$ cat src/rtl/conv_lsu_bridge.sv
`default_nettype none
// ============================================================================
//  Module   : conv_lsu_bridge
//  Purpose  : Read-side responder between the convolution accelerator's LSU
//             port and the core data-memory port. Buffers fire-and-forget
//             accelerator reads, replays them with an accept/ack handshake
//             and returns read data in request order.
//  Revision : 1.0  initial release
// ============================================================================
module conv_lsu_bridge #(
    parameter int REQ_DEPTH       = 8,
    parameter int MAX_OUTSTANDING = 4
) (
    input  logic        clk_i,
    input  logic        rst_i,
    input  logic        acc_rd_i,
    input  logic [31:0] acc_addr_i,
    output logic        acc_ack_o,
    output logic [31:0] acc_data_o,
    output logic        mem_rd_o,
    output logic [31:0] mem_addr_o,
    input  logic        mem_accept_i,
    input  logic        mem_ack_i,
    input  logic [31:0] mem_data_i,
    input  logic        mem_error_i,
    input  logic        flush_i,
    input  logic        clear_i,
    output logic        busy_o,
    output logic        overflow_o,
    output logic        error_o
);

    localparam int PTR_W = $clog2(REQ_DEPTH);
    localparam int CNT_W = PTR_W + 1;
    localparam int OUT_W = 4;
    localparam logic [CNT_W-1:0] DEPTH_C   = CNT_W'(REQ_DEPTH);
    localparam logic [OUT_W-1:0] MAX_OUT_C = OUT_W'(MAX_OUTSTANDING);

    typedef enum logic [1:0] {
        ST_IDLE   = 2'd0,
        ST_ACTIVE = 2'd1,
        ST_DRAIN  = 2'd2
    } state_t;

    state_t           state;
    state_t           state_next;

    logic [31:0]      fifo_mem [REQ_DEPTH];
    logic [31:0]      head_addr;
    logic [PTR_W-1:0] wr_ptr;
    logic [PTR_W-1:0] rd_ptr;
    logic [CNT_W-1:0] count;
    logic [CNT_W-1:0] count_next;
    logic [OUT_W-1:0] outstanding;
    logic [OUT_W-1:0] outstanding_next;
    logic [OUT_W-1:0] discard_cnt;
    logic [OUT_W-1:0] discard_next;

    logic             fifo_empty;
    logic             fifo_full;
    logic             pop;
    logic             push;
    logic             push_drop;
    logic             ack_counted;
    logic             ack_discard;

    assign fifo_empty  = (count == '0);
    assign fifo_full   = (count == DEPTH_C);
    assign head_addr   = fifo_mem[rd_ptr];

    // Issue is held off while stale responses are still being drained, and
    // a flush cancels the request in the very cycle it is raised.
    assign mem_rd_o    = !fifo_empty && (outstanding < MAX_OUT_C) &&
                         (discard_cnt == '0) && !flush_i;
    assign mem_addr_o  = fifo_empty ? 32'h0 : (head_addr & 32'hFFFF_FFFC);

    assign pop         = mem_rd_o && mem_accept_i;
    // A full FIFO still accepts a push when the head leaves in the same cycle.
    assign push        = acc_rd_i && !flush_i && (!fifo_full || pop);
    assign push_drop   = acc_rd_i && !flush_i && fifo_full && !pop;
    assign ack_counted = mem_ack_i && (discard_cnt == '0);
    assign ack_discard = mem_ack_i && (discard_cnt != '0);

    assign busy_o      = (state != ST_IDLE);

    // Next FIFO occupancy; flush empties it regardless of push/pop.
    always_comb begin
        count_next = count;
        if (flush_i) begin
            count_next = '0;
        end else if (push && !pop) begin
            count_next = count + 1'b1;
        end else if (!push && pop) begin
            count_next = count - 1'b1;
        end
    end

    // In-flight bookkeeping; on flush every in-flight read becomes a discard.
    always_comb begin
        outstanding_next = outstanding;
        discard_next     = discard_cnt;
        if (pop && !ack_counted) begin
            outstanding_next = outstanding + 1'b1;
        end else if (!pop && ack_counted) begin
            outstanding_next = outstanding - 1'b1;
        end
        if (ack_discard) begin
            discard_next = discard_cnt - 1'b1;
        end
        if (flush_i) begin
            discard_next     = discard_next + outstanding_next;
            outstanding_next = '0;
        end
    end

    // Next-state logic for the IDLE / ACTIVE / DRAIN controller.
    always_comb begin
        state_next = state;
        case (state)
            ST_IDLE: begin
                if (push) begin
                    state_next = ST_ACTIVE;
                end
            end
            ST_ACTIVE: begin
                if (flush_i) begin
                    state_next = (discard_next != '0) ? ST_DRAIN : ST_IDLE;
                end else if ((count_next == '0) && (outstanding_next == '0)) begin
                    state_next = ST_IDLE;
                end
            end
            ST_DRAIN: begin
                if (discard_next == '0) begin
                    state_next = (count_next != '0) ? ST_ACTIVE : ST_IDLE;
                end
            end
            default: begin
                state_next = ST_IDLE;
            end
        endcase
    end

    // Controller state register.
    always_ff @(posedge clk_i or posedge rst_i) begin
        if (rst_i) begin
            state <= ST_IDLE;
        end else begin
            state <= state_next;
        end
    end

    // Request storage; contents are only meaningful below the count.
    always_ff @(posedge clk_i) begin
        if (push) begin
            fifo_mem[wr_ptr] <= acc_addr_i;
        end
    end

    // FIFO pointers, occupancy, outstanding and discard counters.
    always_ff @(posedge clk_i or posedge rst_i) begin
        if (rst_i) begin
            wr_ptr      <= '0;
            rd_ptr      <= '0;
            count       <= '0;
            outstanding <= '0;
            discard_cnt <= '0;
        end else begin
            count       <= count_next;
            outstanding <= outstanding_next;
            discard_cnt <= discard_next;
            if (flush_i) begin
                wr_ptr <= '0;
                rd_ptr <= '0;
            end else begin
                if (push) begin
                    wr_ptr <= wr_ptr + 1'b1;
                end
                if (pop) begin
                    rd_ptr <= rd_ptr + 1'b1;
                end
            end
        end
    end

    // Response path: one-cycle ack pulse; errored responses return zero data.
    always_ff @(posedge clk_i or posedge rst_i) begin
        if (rst_i) begin
            acc_ack_o  <= 1'b0;
            acc_data_o <= 32'h0;
        end else begin
            acc_ack_o <= ack_counted;
            if (ack_counted) begin
                acc_data_o <= mem_error_i ? 32'h0 : mem_data_i;
            end
        end
    end

    // Sticky flags; a new event in the clear cycle keeps the flag set.
    always_ff @(posedge clk_i or posedge rst_i) begin
        if (rst_i) begin
            overflow_o <= 1'b0;
            error_o    <= 1'b0;
        end else begin
            if (push_drop) begin
                overflow_o <= 1'b1;
            end else if (clear_i) begin
                overflow_o <= 1'b0;
            end
            if (ack_counted && mem_error_i) begin
                error_o <= 1'b1;
            end else if (clear_i) begin
                error_o <= 1'b0;
            end
        end
    end

endmodule
`default_nettype wire

$ cat config.mk
export PLATFORM = ihp-sg13g2
export DESIGN_NAME = conv_lsu_bridge
export DESIGN_NICKNAME = d
export VERILOG_FILES = /design/src/rtl/conv_lsu_bridge.sv
export SDC_FILE = /design/constraint.sdc
export NUM_CORES = 1
export LEC_CHECK = 0
export ABC_AREA = 1
export BUFFER_PORTS_ARGS = -buffer_cell sg13g2_buf_2
export CORE_ASPECT_RATIO = 1.25
export CORE_MARGIN = 25
export CORE_UTILIZATION = 50
export CTS_CLUSTER_DIAMETER = 30
export DETAILED_ROUTE_END_ITERATION = 10
export PLACE_DENSITY = 0.69
export SETUP_SLACK_MARGIN = 0.02
export SLEW_MARGIN = 10
export SYNTH_ARGS = -nofsm -noshare
export SYNTH_HDL_FRONTEND = slang
export SYNTH_SLANG_ARGS = --single-unit
$ cat constraint.sdc
create_clock -name clk_i -period 4.56 [get_ports clk_i]
set_clock_uncertainty 0.2 [all_clocks]
set_input_delay 1.14 -clock clk_i [delete_from_list [all_inputs] [get_ports clk_i]]
set_output_delay 1.14 -clock clk_i [all_outputs]
set_load 0.005 [all_outputs]
**Word level (Yosys, flattened, before mapping)**

Memories as Yosys holds them, arrays and structs flattened.
Cells that the tools add are included.

- Flip-flop bits (word level): 55
- RAM bits: 256
- Input port bits: 72
- Output and inout port bits: 69
- Logic and storage cells: 90
- Memories kept: 1

- $add $sub $neg: 8
- Magnitude comparators: 1
- Equality and inequality tests: 6
- Mux-type cells: 26
- Reduce and logical (&&, ||, !) cells: 38

Memory list:

| memory | words | width | read ports | clocked after memory_dff | wr ports | RTL line | text |
|---|---|---|---|---|---|---|---|
| fifo_mem | 8 | 32 | 1 | 0 | 1 | 48 | `logic [31:0] fifo_mem [REQ_DEPTH];` |

Operators with widths:

| operator | number |
|---|---|
| 32-bit 2-to-1 mux | 2 |
| 4-bit 2-to-1 mux | 8 |
| 4-bit logical NOT | 5 |
| 1-bit logical AND | 16 |
| 3-bit 2-to-1 mux | 4 |
| 4-bit nonzero test | 3 |
| 4-bit by 1-bit subtractor with 4-bit output (second input constant) | 3 |
| 2-bit 2-to-1 mux | 5 |
| 2-bit nonzero test | 5 |
| 4-bit by 1-bit adder with 4-bit output (second input constant) | 2 |
| 3-bit by 1-bit adder with 3-bit output (second input constant) | 2 |
| 1-bit logical NOT | 6 |
| 1-bit 2-to-1 mux | 6 |
| 2-bit one-hot mux with 3 select lines | 1 |
| 4-bit adder | 1 |
| 4-bit == test (second input constant) | 1 |
| 4-bit by 3-bit < comparator with 1-bit output (second input constant) | 1 |
| 2-bit inequality test (second input constant) | 2 |
| 3-bit inequality test (second input constant) | 1 |
| 3-bit AND reduction | 1 |
| 2-bit by 1-bit == test with 1-bit output (second input constant) | 1 |
| 2-bit == test (second input constant) | 1 |
| 2-bit logical NOT | 1 |
| 1-bit logical OR | 1 |

**Logic depth before layout (Yosys ltp)**

Gate-level depths: netlist of run 1.

- Depth after elaboration: 18
- Depth in mapped cells: 22
- Gate-level depth less buffers: 20

**Worst setup path after synthesis of run 1**

No wires, ideal clock.

- Path type: input to register
- Start: input flush_i
- End: register state[0]
- Library setup time: 116 ps
- Arrival time: 2468 ps
- Required time: 4244 ps
- Setup slack: 1776 ps
- Stages: 19
- Buffers on the path: 2
- Cells stage by stage: buf_8 inv_8 nand2_2 nor2_2 nand3_1 buf_8 xnor2_1 xnor2_1 nor2_1 a21oi_2 nor2_2 nor3_2 nor2b_1 nand2_1 nand2_2 nand3_1 nand2_2 nand2_2 nand2_2

- Longest elaborated chain between the ends: 14
- Elaborated cells between the ends (all ways): 33
- Those cells by class: add/sub (1); eq/ne (3); mux (11); reduce/logical (18)

Ends and longest elaborated chain:

| item | RTL line | text |
|---|---|---|
| start: declaration | 26 | `input logic flush_i,` |
| branches (longest 14 deep; another with 4-bit adder) | - |  |
| end signal: assignment | 148 | `state <= state_next;` |
| end: declaration | 45 | `state_t state;` |

Several ways; the timed one is not identified. The select of a mux whose other input is x is not followed.
A chain may end at the register's enable or synchronous reset.

**Worst setup path in the final report of run 1**

- Start: register rd_ptr[1]
- End: output mem_addr_o[14]

- Longest elaborated chain between the ends: 2

Ends and longest elaborated chain:

| item | RTL line | text |
|---|---|---|
| start: declaration | 51 | `logic [PTR_W-1:0] rd_ptr;` |
| start signal: assignment | 179 | `rd_ptr <= rd_ptr + 1'b1;` |
| memory read 8 x 32 bit | - |  |
| 32-bit 2-to-1 mux | 75 | `assign mem_addr_o = fifo_empty ? 32'h0 : (head_addr & 32'hFFFF_FFFC);` |
| end: declaration | 21 | `output logic [31:0] mem_addr_o,` |

No other way between the ends.

==> results of run 1 <==
==> logic make-up (layout without fill, tap and decap cells) <==
family / count (synthesis) / count (layout) / synth area share (%)
AOI/OAI and AO/OA: 385 / 385 / 14.2
xor gates and xnor gates: 7 / 7 / 0.404
buffers and inverters: 215 / 539 / 5.88
DFF: 295 / 295 / 57.5
other: 2 / 242 / 0.0578
and+or+nand+nor: 651 / 651 / 21.9
==> registers in the layout (all words and copies together) (netlist names) <==
signal,cells
state,2
acc_ack_o,1
count,4
outstanding,4
rd_ptr,3
acc_data_o,32
fifo_mem,240
overflow_o,1
error_o,1
wr_ptr,3
discard_cnt,4
==> path summary, 6_finish.rpt <==
check,slack [ps],to,startpoint
min in group asynchronous,900,discard_cnt[1],rst_i
min reg2reg,80,fifo_mem[4][29],fifo_mem[4][29]
min,80,fifo_mem[4][29],fifo_mem[4][29]
max reg2reg,1970,fifo_mem[7][3],count[1]
max,1140,mem_addr_o[14],rd_ptr[1]
max in group asynchronous,2550,acc_data_o[15],rst_i
==> power by group <==
part | internal, uW | total (uW) | switching [uW]
Sequential | 4230 | 4410 | 176
Clock | 3480 | 4650 | 1170
Combinational | 408 | 893 | 485
==> layout make-up <==
cell class	instances	area (um2)	share of cell area, %
Sequential cell	295	14500	43.2
Multi-Input combinational cell	1043	9190	27.4
Clock buffer	120	4960	14.8
Timing Repair Buffer	293	2380	7.11
Tie cell	242	1760	5.25
Inverter	98	550	1.64
Clock inverter	28	183	0.547
==> critical path, cell delays in order, from the launching register on <==
cell and delay, ps:
dfrbpq_1 220, inv_1 80, nor2_1 180, buf_1 220
buf_1 230, buf_1 220, buf_1 180, a22oi_1 90
nand3_1 50, and3_1 120, buf_2 80
==> routing by layer <==
metal   part of all wire, %  up-vias  GRT usage (%)
Metal5                0.046        -              0
Metal4                  2.7        6              0
Metal3                   44      241           14.1
Metal2                   53     5276           22.0
Metal1                    -     6242              -
==> cells in the final DEF (no fill, tap or decap), types with 19 or more instances in the layout <==
master | synthesis | final
dfrbpq_1 | 295 | 295
nand2_1 | 294 | 294
o21ai_1 | 248 | 248
tiehi | 1 | 240
buf_1 | 111 | 153
nand3_1 | 141 | 141
buf_2 | 0 | 140
nand2b_1 | 126 | 126
inv_1 | 95 | 112
buf_16 | 0 | 98
a21oi_1 | 95 | 95
a22oi_1 | 40 | 40
and3_1 | 30 | 30
buf_8 | 4 | 22
nor2_1 | 19 | 19
==> metrics by stage <==
stage,hold WS [ps],worst slack [ps],power (uW),instances
finish,83.1,1140,9950,2119
global route,93.6,971,10300,2119
CTS,85.8,1140,9980,2119
detailed placement,78.6,1140,5320,1971
global placement,74.9,1170,5280,1971
floorplan,65.7,1780,4970,1795
==> flow_summary.yaml, run 1 <==
setup_path:
  crit_fanout: 8
  cp.required_ps: 3220
  critPathKind: "register to output pin"
  end_kind: "output pin"
  worst_ep_arrival_time_ps: 2080
  r2r_cells: 13
  crit_path_start_kind: "register"
detailed_routing:
  drt_wl_total_um: 50300
  ant_nets: 0
  wire_per_inst_um: 23.8
  via_per_inst: 5.55
  route.metal4.wl_um: 1380
  drc: 0
  dr.pass1.iters: 5
  dr_wl_metal3_um: 22100
  dr_total_vias: 11800
  first_iter_violations: 626
  metal2Wirelength_um: 26900
power:
  power.density_mw_per_mm2: 297
  p_leak_uw: 1.24
  peakVddDrop_uv: 7660
global_routing:
  grtUsageTotal_pct: 8.84
  grt_pass1_vias: 12000
  grt_start_max_net_pins: 17
  antenna_found_initial: 0
  grt_pass1_wl_um: 79200
  overflow: 0
timing:
  hold_violations: 0
  drv_slew: 0
  tns_ps: 0
  rsz0062_at_grt: "no"
  finalSetupViolCount: 0
  max_slew_margin_pct: 82.7
  drv_fanout: 1
  min_period_ps: 3420
  fin_crit_sh_pct: 75.1
  fmax_mhz: 292
  worstMarginPinSlew_ps: 433
die:
  ioPinCount: 141
  initial_core_util_pct: 51.2
  rows: 65
  design.die.area_mm2: 0.0753
  nWellTaps: 0
  coreArea_mm2: 0.0491
  die_h_um: 301
  die_w_um: 251
cts:
  root_buffer: "buf_8"
  clock_latency_ps: 390
  htreeDepth: 4
  postCtsHoldBufs: 0
  cts_resized: 0
  cts_buffer_depth: 3
  clk_pin_slew_ps: 20
  cts-buffers-inserted: 88
  numClockSinks: 295
  cts_tree: "built"
  cts_setup_buffers: 0
finish:
  fill_cells: 2296
  drive_gt1_share_pct: 14.1
  fin_area_mm2: 0.0335
  final_util_pct: 68.2
  antennaDiodeCount: 0
  nNetsFinal: 2133
  layout-area-overhead-vs-synth_pct: 33.2
logic_synthesis:
  postSynthCellCount: 1555
  yosys.area.top_type: "dfrbpq_1"
  yosysUniqueCellTypes: 29
  synth_commonest_cells: "dfrbpq_1 (295), nand2_1 (294), o21ai_1 (248)"
  yosys_warnings: 1
  synth_area_leaders: "dfrbpq_1 (58%), o21ai_1 (9.0%), nand2_1 (8.5%), nand3_1 (5.1%), nand2b_1 (4.5%)"
  synth_top_area_share_pct: 57.5
  synth-main-ff-cell: "dfrbpq_1"
  synth_area_mm2: 0.0251
  yosysSeqAreaShare_pct: 57.5
  yosys.cell_count.top_type: "dfrbpq_1"
  synth-seq-cells: 295
  avgSynthCellArea_um2: 16.2
placed_design:
  portBuffers: 136
  dp_hpwl_um: 36800
  gp_congestion: 0.557
  dpl_cell_area_mm2: 0.0283
run_status:
  outcome: "finished with violations"
  failed_checks: "max-fanout violations"
worst_hold_path:
  hold_class: "register to register"
  hold_path_depth: 2
flow_run:
  drv_cap: 0
Note: power is estimated with default switching activity, not from simulation.
==> inputs of run 2 (changes only) <==
--- a/config.mk
+++ b/config.mk
@@ -12,7 +12,7 @@
 export CORE_UTILIZATION = 50
 export CTS_CLUSTER_DIAMETER = 30
 export DETAILED_ROUTE_END_ITERATION = 10
-export PLACE_DENSITY = 0.69
+export PLACE_DENSITY = 0.72
 export SETUP_SLACK_MARGIN = 0.02
 export SLEW_MARGIN = 10
 export SYNTH_ARGS = -nofsm -noshare
==> constraint.sdc (replaced) <==
create_clock -name clk_i -period 3 [get_ports clk_i]
set_clock_uncertainty 0.2 [all_clocks]
set_input_delay 0.75 -clock clk_i [delete_from_list [all_inputs] [get_ports clk_i]]
set_output_delay 0.75 -clock clk_i [all_outputs]
set_load 0.005 [all_outputs]
==> run 2 against run 1 <==
Effect of this change:
- the flow still finishes with violations (max-fanout violations)
- total power rose by 49%
- die area did not move
- worst setup slack got worse by 880 ps
- sequential share of layout area barely moved
- critical path depth fell by 2
- non-clock buffer count rose by 23
- core utilization barely moved
- cell count rose by 0.94%
- sequential power rose by 52%
- critical endpoint is now mem_addr_o[21]
==> flow_summary.yaml, run 2 (same netlist as run 1, synthesis figures left out) <==
setup_path:
  end_kind: "output pin"
  worst_ep_arrival_time_ps: 1800
  crit_fanout: 8
  critPathKind: "register to output pin"
  r2r_cells: 18
  worstReg2RegStart: "count[0]"
  cp.required_ps: 2050
  crit_path_start_kind: "register"
  regToRegSetupSlack_ps: 720
  r2r-end: "state[0]"
finish:
  fin_cells: 2139
  drive_gt1_share_pct: 14.6
  final_cell_mix: "dfrbpq_1 (295), nand2_1 (294), o21ai_1 (248), tiehi (240), buf_1 (162)"
  final_common_cell: "dfrbpq_1"
  antennaDiodeCount: 0
  final_util_pct: 68.2
  regMostFlops: "fifo_mem"
  layout-area-overhead-vs-synth_pct: 33.2
  largest_reg_flops: 240
  biggestRegsByFlops: "fifo_mem x240, acc_data_o x32"
  nNetsFinal: 2163
power:
  p_leak_uw: 1.24
  total_power_uw: 14800
  peakVddDrop_uv: 6740
  power.density_mw_per_mm2: 443
placed_design:
  pre_cts_slack_ps: 256
  gp_congestion: 0.550
  placed_cells: 1994
  portBuffers: 136
  dp_hpwl_um: 37600
timing:
  max_slew_margin_pct: 87.4
  drv_slew: 0
  drv_fanout: 1
  hold_violations: 0
  min_period_ps: 2750
  rsz0062_at_grt: "no"
  finalSetupViolCount: 0
  fin_crit_sh_pct: 91.5
  tns_ps: 0
  setup_ws_ps: 254
  worstMarginPinSlew_ps: 315
  fmax_mhz: 364
global_routing:
  grtUsageTotal_pct: 9.10
  overflow: 0
  antenna_found_initial: 0
  grt_start_max_net_pins: 17
  grt_pass1_wl_um: 81400
  grt_pass1_vias: 12300
die:
  initial_core_util_pct: 51.2
  rows: 65
  ioPinCount: 141
  die_h_um: 301
  design.die.area_mm2: 0.0753
  nWellTaps: 0
  coreArea_mm2: 0.0491
  die_w_um: 251
cts:
  numClockSinks: 295
  htreeDepth: 4
  cts_resized: 0
  clock_latency_ps: 390
  cts-buffers-inserted: 95
  cts_tree: "built"
  postCtsHoldBufs: 0
  clk_pin_slew_ps: 20
  root_buffer: "buf_8"
  cts_setup_buffers: 0
  cts_buffer_depth: 3
worst_hold_path:
  min_to: "acc_data_o[29]"
  holdCritStartpoint: "acc_data_o[29]"
  hold_path_depth: 2
  hold_class: "register to register"
detailed_routing:
  drc: 0
  drt_wl_total_um: 51300
  dr_total_vias: 11900
  ant_nets: 0
  dr_wl_metal3_um: 22700
  wire_per_inst_um: 24.0
  route.metal4.wl_um: 1700
  dr.pass1.iters: 4
  metal2Wirelength_um: 27000
  first_iter_violations: 650
  via_per_inst: 5.58
run_status:
  failed_checks: "max-fanout violations"
  outcome: "finished with violations"
flow_run:
  drv_cap: 0
[run 2: cell count changes in the layout (fill, tap and decap cells not counted), sizes merged]
cell	previous run	this run
buf	413	423
inv	126	136
[run 2: worst max-delay path, stage by stage (launching register included)]
cell,delay (ps)
dfrbpq_1,210
inv_1,80
nor2_1,270
buf_2,200
buf_1,200
a22oi_1,130
nand3_1,70
and3_1,150
buf_2,100
[run 2: worst max-delay path by stage]
stage          cells after the start              to  startpoint  slack, ps
6_report                           8  mem_addr_o[21]   rd_ptr[1]        250
5_1_grt                            8  mem_addr_o[25]   rd_ptr[1]         80
4_1_cts                            8  mem_addr_o[31]   rd_ptr[1]        210
3_5_place_dp                      18        state[0]     flush_i        260
3_3_place_gp                      19        state[0]     flush_i        300
2_1_floorplan                     19        state[0]     flush_i        610
[run 2: final cells by class]
class / count / area [um2]
Clock buffer: 107 / 4660
Clock inverter: 38 / 279
Fill cell: 2285 / 15600
Inverter: 98 / 550
Multi-Input combinational cell: 1043 / 9190
Sequential cell: 295 / 14500
Tie cell: 242 / 1760
Timing Repair Buffer: 316 / 2600
[run 2: metal layers]
metal / vias up / GRT usage, % / part of all wire (%)
Metal4: 0 / 0.109 / 3.3
Metal1: 6296 / - / -
Metal2: 5396 / 22.6 / 52
Metal3: 251 / 14.5 / 44
Metal5: - / 0 / 0
[run 2: through the flow]
step                      hold WS (ps)  instance area (um2)
after floorplan                   65.7                26900
after global placement            75.0                28500
after detailed placement          78.7                28500
after CTS                         85.2                33500
after global routing              97.9                33500
final                             83.4                33500
[run 2: where the power goes]
| group | switching (uW) | total, uW | internal, uW |
|---|---|---|---|
| logic | 742 | 1370 | 624 |
| clock network | 1760 | 6760 | 5010 |
| registers | 270 | 6700 | 6430 |
| total | 2770 | 14800 | 12100 |
==> inputs of run 3 (changes only) <==
--- a/config.mk
+++ b/config.mk
@@ -7,12 +7,14 @@
 export LEC_CHECK = 0
 export ABC_AREA = 1
 export BUFFER_PORTS_ARGS = -buffer_cell sg13g2_buf_2
+export CELL_PAD_IN_SITES_DETAIL_PLACEMENT = 2
+export CELL_PAD_IN_SITES_GLOBAL_PLACEMENT = 2
 export CORE_ASPECT_RATIO = 1.25
 export CORE_MARGIN = 25
-export CORE_UTILIZATION = 50
-export CTS_CLUSTER_DIAMETER = 30
+export CORE_UTILIZATION = 39
+export CTS_CLUSTER_DIAMETER = 80
 export DETAILED_ROUTE_END_ITERATION = 10
-export PLACE_DENSITY = 0.72
+export PLACE_DENSITY = 0.79
 export SETUP_SLACK_MARGIN = 0.02
 export SLEW_MARGIN = 10
 export SYNTH_ARGS = -nofsm -noshare
==> constraint.sdc (replaced) <==
create_clock -name clk_i -period 2.8 [get_ports clk_i]
set_clock_uncertainty 0.2 [all_clocks]
set_input_delay 0.7 -clock clk_i [delete_from_list [all_inputs] [get_ports clk_i]]
set_output_delay 0.7 -clock clk_i [all_outputs]
set_load 0.005 [all_outputs]
==> run 3 against run 2 <==
Effect of this change:
- the run now ends clean
- combinational power rose by 10%
- first-iteration DRC count fell by 29%
- cell count fell by 4.3%
- die area rose by 23%
- via count fell by 2.6%
- core utilization fell by 20 points
- hold slack improved by 1.5 ps
- sequential power rose by 7.0%
==> flow_summary.yaml, run 3 (same netlist as run 1, synthesis figures left out) <==
run_status:
  outcome: "finished, final reports clean"
placed_design:
  gp_congestion: 0.529
  portBuffers: 136
  dp_hpwl_um: 45000
detailed_routing:
  dr.max_layer_used: "Metal4"
  metal2Wirelength_um: 35400
  route.metal4.wl_um: 783
  drt_wl_total_um: 60300
  ant_nets: 0
  dr_wl_metal3_um: 24100
  via_per_inst: 5.68
  wire_per_inst_um: 29.5
  dr.pass1.iters: 4
  drc: 0
  first_iter_violations: 464
  dr_total_vias: 11600
finish:
  regMostFlops: "fifo_mem"
  final_common_cell: "dfrbpq_1"
  biggestRegsByFlops: "fifo_mem x240, acc_data_o x32"
  final_util_pct: 48.6
  antennaDiodeCount: 0
  layout-area-overhead-vs-synth_pct: 22.5
  drive_gt1_share_pct: 11.4
  nNetsFinal: 2116
  fill_cells: 4095
  final_cell_mix: "dfrbpq_1 (295), nand2_1 (294), o21ai_1 (248), tiehi (240), buf_1 (162)"
  largest_reg_flops: 240
timing:
  worstMarginPinSlew_ps: 261
  finalSetupViolCount: 0
  rsz0062_at_grt: "no"
  fmax_mhz: 386
  fin_crit_sh_pct: 92.4
  min_period_ps: 2590
  hold_violations: 0
  drv_slew: 0
  max_slew_margin_pct: 89.6
  drv_fanout: 0
cts:
  root_buffer: "buf_16"
  cts_buffer_depth: 3
  numClockSinks: 295
  cts_tree: "built"
  postCtsHoldBufs: 0
  cts-buffers-inserted: 46
  clk_pin_slew_ps: 20
  clock_latency_ps: 270
  htreeDepth: 3
worst_hold_path:
  holdCritStartpoint: "acc_data_o[11]"
  min_to: "acc_data_o[11]"
  hold_class: "register to register"
  hold_path_depth: 2
setup_path:
  worstReg2RegStart: "discard_cnt[3]"
  regToRegSetupSlack_ps: 580
  critPathKind: "register to output pin"
  worst_ep_arrival_time_ps: 1690
  crit_path_start_kind: "register"
  end_kind: "output pin"
  crit_fanout: 8
  cp.required_ps: 1900
  r2r-end: "fifo_mem[6][11]"
  r2r_cells: 13
power:
  power.density_mw_per_mm2: 407
  peakVddDrop_uv: 14500
  total_power_uw: 12500
  p_leak_uw: 2.15
global_routing:
  antenna_found_initial: 0
  overflow: 0
  grt_pass1_wl_um: 93100
  grt_pass1_vias: 12900
  grt_start_max_net_pins: 9
  grtUsageTotal_pct: 8.51
die:
  rows: 74
  design.die.area_mm2: 0.0925
  die_h_um: 334
  ioPinCount: 141
  die_w_um: 277
  nWellTaps: 0
  coreArea_mm2: 0.0634
  initial_core_util_pct: 39.7
flow_run:
  drv_cap: 0
[run 3: cell types whose count changed in the layout (fill, tap and decap cells not counted), sizes merged]
cell / change
buf: -56
inv: -37
[run 3: report_power, final]
group | switching, uW | internal, uW | total, uW
Clock | 1290 | 2550 | 3840
Sequential | 291 | 6880 | 7170
Combinational | 845 | 669 | 1510
[run 3: cell type report]
class                           count  area (um2)  share of cell area [%]
Sequential cell                   295       14500                    46.9
Clock inverter                      1        5.44                  0.0177
Clock buffer                       49        2220                    7.22
Multi-Input combinational cell   1043        9190                    29.8
Timing Repair Buffer              318        2610                    8.48
Tie cell                          242        1760                    5.70
Inverter                           98         552                    1.79
[run 3: repair_timing]
action	4_1_cts	5_1_grt
setup buffers	0	2
endpoints found under the setup margin	0	24
resized for setup	0	7
[run 3: worst max path at each step]
stage,from,endpoint,depth (start not counted)
after floorplan,flush_i,state[0],19
after global placement,flush_i,fifo_mem[0][4],12
after detailed placement,flush_i,fifo_mem[6][8],15
after CTS,rd_ptr[1],mem_addr_o[6],8
after global routing,count[0],mem_addr_o[21],7
final,rd_ptr[1],mem_addr_o[6],8
[run 3: per-stage QoR]
step	setup TNS (ps)	cell area (um2)	worst slack, ps	instances	hold slack (ps)
floorplan	0	26900	456	1795	65.7
global placement	0	28500	92.5	1992	75.2
detailed placement	-944	28500	-190	1994	79.0
CTS	0	30800	88.5	2044	88.0
global route	0	30800	18.2	2046	99.2
finish	0	30800	212	2046	84.8
[run 3: layer usage]
layer | global-route usage [%] | up-vias
Metal5 | 0 | -
Metal4 | 0.0784 | 0
Metal3 | 12.4 | 86
Metal2 | 22.6 | 5403
Metal1 | - | 6141
[run 3: worst max-delay path, cell delays in order (launching register included)]
cell and delay, ps:
dfrbpq_1 210, inv_1 210, buf_1 170, buf_1 210, buf_2 190, nand3_1 130, nand3_1 90, and3_1 140
buf_2 80
